`src/rtl/past_pkg.sv`:
```
// Shared types and derived-width helpers for the sampled-history controller.
package past_pkg;

    typedef enum logic [1:0] {
        IDLE   = 2'd0,
        FILL   = 2'd1,
        FULL   = 2'd2,
        FROZEN = 2'd3
    } state_t;

    function automatic int sel_width(input int depth);
        return (depth > 1) ? $clog2(depth) : 1;
    endfunction

    function automatic int cnt_width(input int depth);
        return $clog2(depth + 1);
    endfunction

endpackage

```
`src/rtl/past_tap_shreg.sv`:
```
// WIDTH x DEPTH history shift register; tap 0 holds the newest sample.
module past_tap_shreg #(
    parameter int WIDTH = 1,
    parameter int DEPTH = 4
)(
    input  logic                         clk,
    input  logic                         rst_n,
    input  logic                         shift_en,
    input  logic                         clear,
    input  logic [WIDTH-1:0]             d,
    output logic [DEPTH-1:0][WIDTH-1:0]  taps
);

    logic [DEPTH-1:0][WIDTH-1:0] taps_q;

    // Clear wins over shift so a flush never lets a sample slip in.
    always_ff @(posedge clk or negedge rst_n) begin
        if (!rst_n) begin
            taps_q <= '0;
        end else if (clear) begin
            taps_q <= '0;
        end else if (shift_en) begin
            taps_q[0] <= d;
            for (int i = 1; i < DEPTH; i++) begin
                taps_q[i] <= taps_q[i-1];
            end
        end
    end

    assign taps = taps_q;

endmodule

```
`src/rtl/past_window_ctrl.sv`:
```
// Sequencer for a multi-tap $past history: fill tracking, freeze/flush and a
// sticky mismatch checker on the selected tap.
module past_window_ctrl
    import past_pkg::*;
#(
    parameter int WIDTH = 1,
    parameter int DEPTH = 4,
    parameter int SEL_W = sel_width(DEPTH),
    parameter int CNT_W = cnt_width(DEPTH)
)(
    input  logic             clk,
    input  logic             rst_n,
    input  logic             en,
    input  logic [WIDTH-1:0] d,
    input  logic             flush,
    input  logic             freeze_req,
    output logic             freeze_ack,
    input  logic [SEL_W-1:0] sel,
    output logic [WIDTH-1:0] past_q,
    output logic             past_valid,
    output logic [CNT_W-1:0] fill_cnt,
    input  logic             chk_en,
    input  logic [WIDTH-1:0] exp,
    output logic             err,
    output logic [1:0]       state
);

    localparam logic [CNT_W-1:0] DEPTH_C = CNT_W'(DEPTH);

    state_t                      state_q;
    logic [CNT_W-1:0]            cnt_q;
    logic [CNT_W-1:0]            cnt_d;
    logic                        err_q;
    logic                        ack_q;
    logic                        shift_en;
    logic                        mismatch;
    logic [DEPTH-1:0][WIDTH-1:0] taps;

    // Shifting is allowed in IDLE (first sample) and in FILL/FULL unless a
    // freeze or flush takes priority this edge.
    always_comb begin
        shift_en = 1'b0;
        if (!flush && en) begin
            if (state_q == IDLE) begin
                shift_en = 1'b1;
            end else if ((state_q == FILL || state_q == FULL) && !freeze_req) begin
                shift_en = 1'b1;
            end
        end
    end

    assign cnt_d = (cnt_q == DEPTH_C) ? cnt_q : cnt_q + CNT_W'(1);

    past_tap_shreg #(
        .WIDTH (WIDTH),
        .DEPTH (DEPTH)
    ) u_shreg (
        .clk      (clk),
        .rst_n    (rst_n),
        .shift_en (shift_en),
        .clear    (flush),
        .d        (d),
        .taps     (taps)
    );

    // Selects beyond the last tap read as zero rather than aliasing.
    always_comb begin
        past_q = '0;
        if (int'(sel) < DEPTH) begin
            past_q = taps[sel];
        end
    end

    assign past_valid = (int'(cnt_q) > int'(sel));
    assign mismatch   = chk_en && past_valid && (past_q != exp);

    always_ff @(posedge clk or negedge rst_n) begin
        if (!rst_n) begin
            state_q <= IDLE;
            cnt_q   <= '0;
            err_q   <= 1'b0;
            ack_q   <= 1'b0;
        end else if (flush) begin
            state_q <= IDLE;
            cnt_q   <= '0;
            err_q   <= 1'b0;
            ack_q   <= 1'b0;
        end else begin
            if (mismatch) begin
                err_q <= 1'b1;
            end
            case (state_q)
                IDLE: begin
                    if (en) begin
                        state_q <= FILL;
                        cnt_q   <= CNT_W'(1);
                    end
                end
                FILL, FULL: begin
                    if (freeze_req) begin
                        state_q <= FROZEN;
                        ack_q   <= 1'b1;
                    end else if (en) begin
                        cnt_q   <= cnt_d;
                        state_q <= (cnt_d == DEPTH_C) ? FULL : FILL;
                    end
                end
                FROZEN: begin
                    if (!freeze_req) begin
                        state_q <= (cnt_q == DEPTH_C) ? FULL : FILL;
                        ack_q   <= 1'b0;
                    end
                end
                default: state_q <= IDLE;
            endcase
        end
    end

    assign freeze_ack = ack_q;
    assign fill_cnt   = cnt_q;
    assign err        = err_q;
    assign state      = state_q;

endmodule

```
`config.mk`:
```
export PLATFORM = asap7
export DESIGN_NAME = past_window_ctrl
export DESIGN_NICKNAME = d
export VERILOG_FILES = /design/src/rtl/past_pkg.sv /design/src/rtl/past_tap_shreg.sv /design/src/rtl/past_window_ctrl.sv
export SDC_FILE = /design/constraint.sdc
export NUM_CORES = 1
export LEC_CHECK = 0
export ABC_AREA = 1
export BUFFER_PORTS_ARGS = -buffer_cell BUFx4_ASAP7_75t_R
export CORE_ASPECT_RATIO = 1.1
export CORE_MARGIN = 2
export CORE_UTILIZATION = 54
export CORNER = TC
export DETAILED_ROUTE_END_ITERATION = 10
export HOLD_SLACK_MARGIN = 3.0
export PLACE_DENSITY_LB_ADDON = 0.2
export RECOVER_POWER = 50
export SYNTH_ARGS = -nofsm -noshare
export SYNTH_HDL_FRONTEND = slang
export SYNTH_SLANG_ARGS = --single-unit
```
`constraint.sdc`:
```
# times in ps, capacitances in fF
create_clock -name clk -period 270 [get_ports clk]
set_input_delay 13.5 -clock clk [delete_from_list [all_inputs] [get_ports clk]]
set_output_delay 13.5 -clock clk [all_outputs]
set_load 10 [all_outputs]
```
==> flow_metrics.tcl, run 1 <==
set metrics [dict create \
    htreeDepth 1 \
    yosysSeqAreaShare_pct 34.67 \
    clkTransAtPathRegs_ps 24 \
    yosys.area_share.simple_pct 30.91 \
    crit_chain "NOR2x1 -> OAI21x1 -> NAND2x2 -> BUFx4" \
    post-route-drc-count 0 \
    synthArstFlopShare_pct 100.0 \
    worst_pin_slew_ps 60.93 \
    netlist_instances 97 \
    insertion_delay_ps 41 \
    grt_overflow_total 0 \
    rows 17 \
    gp_congestion 0.5130 \
    synth_top_cell_by_area "DFFASRHQNx1" \
    num_vias 888 \
    ys_types 21 \
    final_nets 143 \
    cellPowerDensity_nw_per_um2 10810 \
    antenna_cells 0 \
    dp.cells 158 \
    ys_top_cells_by_count "16 x NOR2x1, 15 x INVx1, 11 x DFFASRHQNx1, 11 x OAI21x1" \
    max_freq_mhz 4366 \
    ys_seq_elements 11 \
    cts.sink_count 11 \
    groute.usage.overall_pct 3.987 \
    portBuffers 18 \
    start_util_pct 59.18 \
    cts_tree "done" \
    drt-total-wl_um 214 \
    rr_worst_depth 6 \
    p_leak_nw 11.30 \
    num_io_pins 19 \
    detail-route-antenna-nets 0 \
    critPathMaxFanout 5 \
    cts-resized-gates 0 \
    post-route-period-util_pct 84.83 \
    die_h_um 8.950 \
    post-cts-setup-buffers 0 \
    max_stage_delay_ps 85 \
    yosys_warnings 1 \
    r2r-start "fill_cnt[0]$_DFFE_PN0P_" \
    worstSetupEndpointType "output pin" \
    synth_area_leaders "DFFASRHQNx1 35%, NOR2x1 12%, OAI21x1 11%" \
    cp-start-kind "flip-flop" \
    clockBufferDepth 2 \
    min_path_type "in -> async" \
    cp.required_ps 257 \
    avgSynthCellArea_um2 0.1240 \
    grt_pass1_vias 876 \
    r2r_end "state[0]$_DFFE_PN0P_" \
    slew_violations 0 \
    status "finished clean" \
    drt_iter0_drc 27 \
    synth_comb_area_leader "simple AND/OR/NAND/NOR gates" \
    drtPass1Iterations 2 \
    dieArea_um2 76.08 \
    timing.final.ws_setup_ps 40.95 \
    relSlewSlack_pct 80.96 \
    grt_max_degree 13 \
    critPathKind "reg -> out" \
    grt_pass1_wl_um 393 \
    setup_viol 0 \
    core_area_um2 20.32 \
    crit_path_top_delay_cell "DFFASRHQNx1" \
    setup_tns_ps 0 \
    synth-xor-area-share_pct 1.333 \
    yosysTopAreaCellShare_pct 34.67 \
    synthAdderAreaFrac_pct 1.091 \
    drive_gt1_share_pct 30.30 \
    die_w_um 8.500 \
    ff2ff_setup_slack_ps 44 \
    worstPathArrival_ps 216 \
    synth-compound-area-share_pct 23.76 \
    synthesis.area_um2 12.03 \
    rsz0062_at_grt "no" \
    layout.cells.non_filler 166 \
    ys.flop_type "DFFASRHQNx1" \
    finClkSkew_ps 3.321 \
    dp_slack_ps 46.46 \
    cts_root_buf "BUFx2" \
    areaGrowthSynthToFinish_pct 31.76 \
    yosysMostFrequentCell "NOR2x1" \
    hold_viol_final 0 \
    peakVddDrop_uv 4925 \
    min_period_ps 229.1 \
    cts_buffers 3 \
    cap_violations 0 \
    via_per_inst 5.349 \
    dp_hpwl_um 184.4 \
    wl_per_cell_um 1.289 \
]
## worst max-delay path by stage
stage	from	slack (ps)	end
detailed placement	fill_cnt[0]$_DFFE_PN0P_	46	state[0]$_DFFE_PN0P_
finish	fill_cnt[0]$_DFFE_PN0P_	41	past_valid
floorplan	fill_cnt[1]$_DFFE_PN0P_	26	err$_DFFE_PN0P_
global placement	state[1]$_DFFE_PN0P_	49	state[1]$_DFFE_PN0P_
CTS	fill_cnt[0]$_DFFE_PN0P_	40	past_valid
global route	fill_cnt[0]$_DFFE_PN0P_	31	past_valid
## state kept, by name, summed over array words and instances, names as in the netlist
signal,count
u_shreg.taps,4
fill_cnt,3
state,2
err,1
freeze_ack,1
## routing by layer
| metal | GRT usage [%] | routed length, um |
|---|---|---|
| M6 | 0 | 0 |
| M4 | 2.339 | 27 |
| M7 | 0 | 0 |
| M5 | 1.379 | 6 |
| M3 | 6.955 | 96 |
| M2 | 8.984 | 83 |
## placed cells by master (no fill, tap or decap), drive strengths merged
cell type  netlist  layout
NOR2            17      17
AND2             3       3
DFFASRHQN       11      11
OAI21           11      11
OAI22            1       1
OR3              6       6
AOI21            9       9
NOR3             1       1
TIEHI            1      11
BUF              1      26
AO21             2       2
XOR2             1       1
NAND2           12      12
OA21             2       2
MAJ              1       1
INV             18      18
## kinds of logic after synthesis
family | Yosys count
and+or+nand+nor | 39
AOI/OAI and AO/OA | 25
DFF | 11
adders and majority gates | 1
xor gates and xnor gates | 1
other | 1
buffers and inverters | 19
## layout make-up
cell class,instances,area [um^2]
Multi-Input combinational cell,66,6.867
Clock buffer,4,0.4228
Tie cell,11,0.4811
Sequential cell,11,4.170
Tap cell,34,0.9914
Inverter,18,0.8748
Fill cell,117,4.476
Timing Repair Buffer,22,2.041
## critical path: cells and delay by family (launching register included)
| family | cells | cell delay (ps) |
|---|---|---|
| compound gates | 1 | 18 |
| simple gates | 2 | 35 |
| flops | 1 | 85 |
| buf+inv | 1 | 35 |
## power breakdown
part	internal, W	switching [W]
sequential	0.0000388	0.00000721
combinational	0.0000270	0.0000537
clock	0.0000268	0.0000178
## per-stage QoR
stage / hold slack, ps / cell area [um^2] / utilization [%] / power [W]
final: 4.685 / 15.85 / 77.98 / 0.0001714
after global routing: 3.202 / 15.85 / 77.98 / 0.0001782
after CTS: 4.815 / 15.94 / 78.41 / 0.0001729
after floorplan: -7.663 / 12.47 / - / 0.0001090
after global placement: 17.64 / 15.22 / 74.89 / 0.0001276
after detailed placement: 17.59 / 15.22 / 74.89 / 0.0001284
## timing repair
item                                   4_1_cts  5_1_grt
endpoints found under the hold margin       13        0
hold buffers                                 4        0
setup endpoints to repair                    0        0
No activity file was read; power rests on OpenSTA's default activity.
==> run 2: changes to the inputs <==
ABC_AREA = 0   (was 1)
CORE_UTILIZATION = 53   (was 54)
clock period = 230 ps   (was 270 ps; I/O delays follow)
==> run 2 against run 1 <==
Against the previous run:
- global-route usage grew 0.31 points
- area after synthesis decreased by 12%
- critical path depth is the same
- clock power decreased by 15%
- highest routed layer unchanged
- critical endpoint unchanged
- first-iteration DRC count rose by 22%
- wire length up 17%
==> flow_metrics.tcl, run 2 <==
set metrics [dict create \
    drive_gt1_share_pct 49.59 \
    post-route-period-util_pct 98.29 \
    clockBufferDepth 2 \
    synth_area_leaders "DFFASRHQNx1 40%, OA211x2 7.8%, AND3x1 6.6%" \
    dp_slack_ps 7.509 \
    post-route-drc-count 0 \
    cts_root_buf "BUFx2" \
    dp.cells 143 \
    synthArstFlopShare_pct 100.0 \
    busiest_layer "M3" \
    grt_util_m4_pct 2.695 \
    grt_pass1_wl_um 384 \
    insertion_delay_ps 42 \
    layout.cells.non_filler 155 \
    synthesis.area_um2 10.53 \
    worstPathArrival_ps 215 \
    whs_ps 7.157 \
    cellPowerDensity_nw_per_um2 11220 \
    crit_chain "OR2x4 -> MAJx2 -> NAND2x2 -> BUFx6f" \
    grtUsagem3_pct 8.594 \
    wl_per_cell_um 1.613 \
    status "finished clean" \
    ys_types 25 \
    yosys_warnings 1 \
    final_nets 134 \
    num_vias 909 \
    detail-route-antenna-nets 0 \
    peakVddDrop_uv 3850 \
    ys.flop_type "DFFASRHQNx1" \
    cts_buffers 3 \
    place_area_um2 14.10 \
    critPathMaxFanout 2 \
    design_area_um2 15.08 \
    num_io_pins 19 \
    dp_hpwl_um 183 \
    cap_violations 0 \
    synth_top_cell_by_area "DFFASRHQNx1" \
    mostFrequentLayoutCells "14 x BUFx4, 11 x BUFx2, 11 x DFFASRHQNx1, 11 x TIEHIx1, 10 x INVx1" \
    max_stage_delay_ps 64 \
    portBuffers 18 \
    cp.required_ps 219 \
    die_w_um 8.249 \
    whs_path_depth 2 \
    netlist_instances 80 \
    clkTransAtPathRegs_ps 24 \
    yosysSeqAreaShare_pct 39.61 \
    final_common_cell "BUFx4" \
    timing.final.ws_setup_ps 3.938 \
    crit_cells 4 \
    cp-start-kind "flip-flop" \
    min_period_ps 226.1 \
    die_h_um 8.674 \
    avgSynthCellArea_um2 0.1316 \
    setup_viol 0 \
    worstSetupEndpointType "output pin" \
    drtPass1Iterations 4 \
    antenna_cells 0 \
    hold_viol_final 0 \
    areaGrowthSynthToFinish_pct 43.21 \
    ys_seq_elements 11 \
    start_util_pct 58.60 \
    relSlewSlack_pct 82.04 \
    max_freq_mhz 4424 \
    grt_max_degree 12 \
    gr-usage-m2_pct 8.333 \
    total_power_w 0.0001692 \
    drt-total-wl_um 250 \
    largest_reg_flops 4 \
    yosysMostFrequentCell "INVx1" \
    slew_violations 0 \
    yosysTopAreaCellShare_pct 39.61 \
    critPathKind "reg -> out" \
    critPathBufInv 1 \
    via_per_inst 5.865 \
    dieArea_um2 71.55 \
    htreeDepth 1 \
    cts_tree "done" \
    min_path_type "in -> reg" \
    grt_overflow_total 0 \
    cpLargestDelayFamily "flip-flops" \
    rows 16 \
    grt_pass1_vias 833 \
    gp_congestion 0.5580 \
    finClkSkew_ps 3.272 \
    cts.sink_count 11 \
    core_area_um2 17.96 \
    crit_path_top_delay_cell "DFFASRHQNx1" \
    rr_worst_depth 4 \
    ys_top_cells_by_count "12 x INVx1, 11 x DFFASRHQNx1, 8 x AND3x1, 8 x AO21x1, 7 x OA211x2" \
    drt_iter0_drc 33 \
    worst_pin_slew_ps 57.47 \
    groute.usage.overall_pct 4.302 \
    p_leak_nw 11.81 \
]
-- run 2: timing repair --
action / 4_1_cts / 5_1_grt
setup buffers: 2 / 1
hold endpoints to repair: 12 / 2
gates resized for setup: 1 / 2
hold buffers: 3 / 2
pin swaps: 0 / 0
setup endpoints to repair: 2 / 3
-- run 2: through the flow --
| stage | utilization (%) | setup TNS (ps) |
|---|---|---|
| 5_1_grt | 83.93 | -2.245 |
| 2_1_floorplan | - | -4.443 |
| 6_report | 83.93 | 0 |
| 4_1_cts | 82.39 | 0 |
| 3_3_place_gp | 78.49 | 0 |
| 3_5_place_dp | 78.49 | 0 |
-- run 2: metal layers --
layer / vias up / wire length [um]
M7: - / 0
M6: 0 / 0
M5: 0 / 8
M4: 12 / 24
M3: 47 / 131
M2: 500 / 86
M1: 350 / -
-- run 2: final timing paths --
path / startpoint / endpoint / slack [ps]
hold reg to reg: err$_DFFE_PN0P_ / err$_DFFE_PN0P_ / 68
max in group asynchronous: rst_n / state[0]$_DFFE_PN0P_ / 191
min in group asynchronous: rst_n / freeze_ack$_DFFE_PN0P_ / 18
setup / recovery: fill_cnt[0]$_DFFE_PN0P_ / past_valid / 4
hold / removal: d / u_shreg.taps[0]$_DFFE_PN0P_ / 7
setup reg to reg: state[1]$_DFFE_PN0P_ / state[1]$_DFFE_PN0P_ / 5
-- run 2: final cells by class --
| type | count | area (um^2) |
|---|---|---|
| Timing Repair Buffer | 31 | 2.960 |
| Fill cell | 84 | 2.887 |
| Inverter | 13 | 0.6124 |
| Clock buffer | 4 | 0.2916 |
| Tap cell | 32 | 0.9331 |
| Sequential cell | 11 | 4.170 |
| Tie cell | 11 | 0.4811 |
| Multi-Input combinational cell | 53 | 5.628 |
-- run 2: where the power goes --
group	switching (W)	total (W)	internal (W)	leakage, nW
Clock	0.0000204	0.0000380	0.0000176	0.273
Combinational	0.0000451	0.0000825	0.0000373	9.84
Sequential	0.00000426	0.0000487	0.0000445	1.69
Total	0.0000698	0.000169	0.0000994	11.8
-- run 2: cells by family after synthesis --
kind of cell	count (synthesis)	synth area share [%]
compound gates	26	26.73
simple gates	23	20.64
buf+inv	15	7.064
flops	11	39.61
xor+xnor	2	3.047
fa+ha+maj	2	2.493
other cells	1	0.4155
==> run 3: changes to the inputs <==
ABC_AREA = 1   (was 0)
CORE_UTILIZATION = 54   (was 53)
HOLD_SLACK_MARGIN = 5.0   (was 3.0)
==> run 3 against run 2 <==
Against the previous run:
- cell count increased by 12%
- wire length decreased by 6.0%
- register-to-register slack improved by 5 ps
- sequential share of layout area decreased by 2.3 points
- via count decreased by 2.3%
- sequential cell count unchanged
- core utilization decreased by 3.2 points
==> flow_metrics.tcl, run 3 (same netlist as run 1, synthesis figures left out) <==
set metrics [dict create \
    cts_root_buf "BUFx2" \
    relSlewSlack_pct 81.86 \
    grt_overflow_total 0 \
    worstPathArrival_ps 246 \
    finClkSkew_ps 2.387 \
    internal-power_w 0.0001013 \
    whs_ps 6.968 \
    gp_congestion 0.5229 \
    groute.usage.overall_pct 4.188 \
    drive_gt1_share_pct 34.53 \
    cellPowerDensity_nw_per_um2 11810 \
    wl_per_cell_um 1.358 \
    clkTransAtPathRegs_ps 21 \
    cap_violations 0 \
    drt-total-wl_um 235 \
    hold_viol_final 0 \
    clkPwrFrac_pct 18.9 \
    dieArea_um2 76.08 \
    status "finished clean" \
    post-route-drc-count 0 \
    grt_pass1_wl_um 405 \
    p_leak_nw 12.19 \
    setup_tns_ps 0 \
    die_h_um 8.950 \
    largest_reg_flops 4 \
    num_vias 888 \
    regArea_um2 4.170 \
    core_area_um2 20.32 \
    antenna_cells 0 \
    sequentialPowerShare_pct 27.2 \
    rows 17 \
    critPathKind "reg -> reg" \
    cts_tree "done" \
    critPathMaxFanout 4 \
    grt_pass1_vias 908 \
    start_util_pct 59.18 \
    via_per_inst 5.133 \
    num_io_pins 19 \
    p_sw_share_pct 47.72 \
    post-route-period-util_pct 95.80 \
    multi_input_area_um2 6.867 \
    clockBufferDepth 2 \
    mostFrequentLayoutCells "16 x NOR2x1, 16 x BUFx4, 14 x INVx1" \
    cts_buffers 3 \
    die_w_um 8.500 \
    drtPass1Iterations 2 \
    detail-route-antenna-nets 0 \
    peakVddDrop_uv 5473 \
    cts.sink_count 11 \
    worst_pin_slew_ps 58.05 \
    drt_iter0_drc 3 \
    insertion_delay_ps 40 \
    min_period_ps 220.3 \
    min_path_type "in -> reg" \
    fillCellCount 104 \
    dp_hpwl_um 198.5 \
    slew_violations 0 \
    final_nets 150 \
    portBuffers 18 \
    cp-start-kind "flip-flop" \
    grt_max_degree 13 \
    rsz0062_at_grt "no" \
    worstSetupEndpointType "flip-flop" \
    htreeDepth 1 \
    cp.required_ps 255 \
    max_freq_mhz 4538 \
    areaGrowthSynthToFinish_pct 36.49 \
    p_switching_w 0.00009250 \
    combPwrFrac_pct 53.9 \
    setup_viol 0 \
]
==> run 3: cell types whose count changed in the layout (fill, tap and decap cells not counted), sizes merged, moves of 7 or more <==
cell,change
AND3,-8
AOI21,+9
NOR2,+14
OAI21,+10
AO21,-7
OA211,-7
==> run 3: area by class of cell <==
| class | count | share of cell area, % |
|---|---|---|
| inverters | 18 | 5.506 |
| repair buffers | 29 | 16.52 |
| clock buffers | 4 | 1.776 |
| flip-flops and latches | 11 | 25.40 |
| multi-input cells | 66 | 41.83 |
| well taps | 34 | 6.039 |
| tie cells | 11 | 2.931 |
==> run 3: layer usage <==
layer | part of all wire (%) | global-route usage [%] | up-vias | wire length, um
M7 | 0 | 0 | - | 0
M6 | 0 | 0 | 0 | 0
M5 | 3.0 | 1.489 | 0 | 7
M4 | 8.1 | 2.004 | 14 | 19
M3 | 52 | 8.560 | 43 | 123
M2 | 36 | 8.313 | 454 | 84
M1 | - | - | 377 | -
==> run 3: worst paths after layout <==
| check | slack [ps] | from | depth (start not counted) | endpoint |
|---|---|---|---|---|
| max | 10 | fill_cnt[1]$_DFFE_PN0P_ | 6 | state[0]$_DFFE_PN0P_ |
| max reg2reg | 10 | fill_cnt[1]$_DFFE_PN0P_ | 6 | state[0]$_DFFE_PN0P_ |
| min reg2reg | 56 | freeze_ack$_DFFE_PN0P_ | 1 | freeze_ack$_DFFE_PN0P_ |
| min | 7 | exp | 4 | err$_DFFE_PN0P_ |
| min in group asynchronous | 21 | rst_n | 4 | state[1]$_DFFE_PN0P_ |
| max in group asynchronous | 192 | rst_n | 4 | fill_cnt[1]$_DFFE_PN0P_ |
==> run 3: critical path, stage by stage (launching register included) <==
cell         delay (ps)
DFFASRHQNx1          82
NAND2x1              30
NOR2x1               23
AND2x2               30
NOR2x1               14
OAI21x1              13
AOI21x1              12
==> run 3: power groups by stage <==
stage / Combinational (W) / Clock [W] / Sequential (W)
4_1_cts: 0.000103 / 0.0000362 / 0.0000533
5_1_grt: 0.000109 / 0.0000386 / 0.0000533
3_5_place_dp: 0.0000995 / 0 / 0.0000547
6_report: 0.000104 / 0.0000366 / 0.0000528
3_3_place_gp: 0.0000983 / 0 / 0.0000545
2_1_floorplan: 0.0000735 / 0 / 0.0000546
==> run 3: what timing repair did <==
action / 4_1_cts / 5_1_grt
hold buffers: 5 / 0
endpoints found under the setup margin: 1 / 4
resized for setup: 0 / 1
setup buffers: 1 / 2
hold endpoints to repair: 13 / 0
pin swaps: 0 / 3
==> run 3: metrics by stage <==
stage | instances | util [%] | instance area [um^2] | worst slack, ps | power [W]
detailed placement | 161 | 76.33 | 15.51 | 6.970 | 0.0001541
finish | 173 | 80.77 | 16.42 | 9.656 | 0.0001938
global placement | 161 | 76.33 | 15.51 | 11.51 | 0.0001528
global route | 173 | 80.77 | 16.42 | 2.594 | 0.0002006
CTS | 171 | 79.99 | 16.26 | 4.653 | 0.0001921
floorplan | 107 | - | 12.50 | -12.05 | 0.0001282
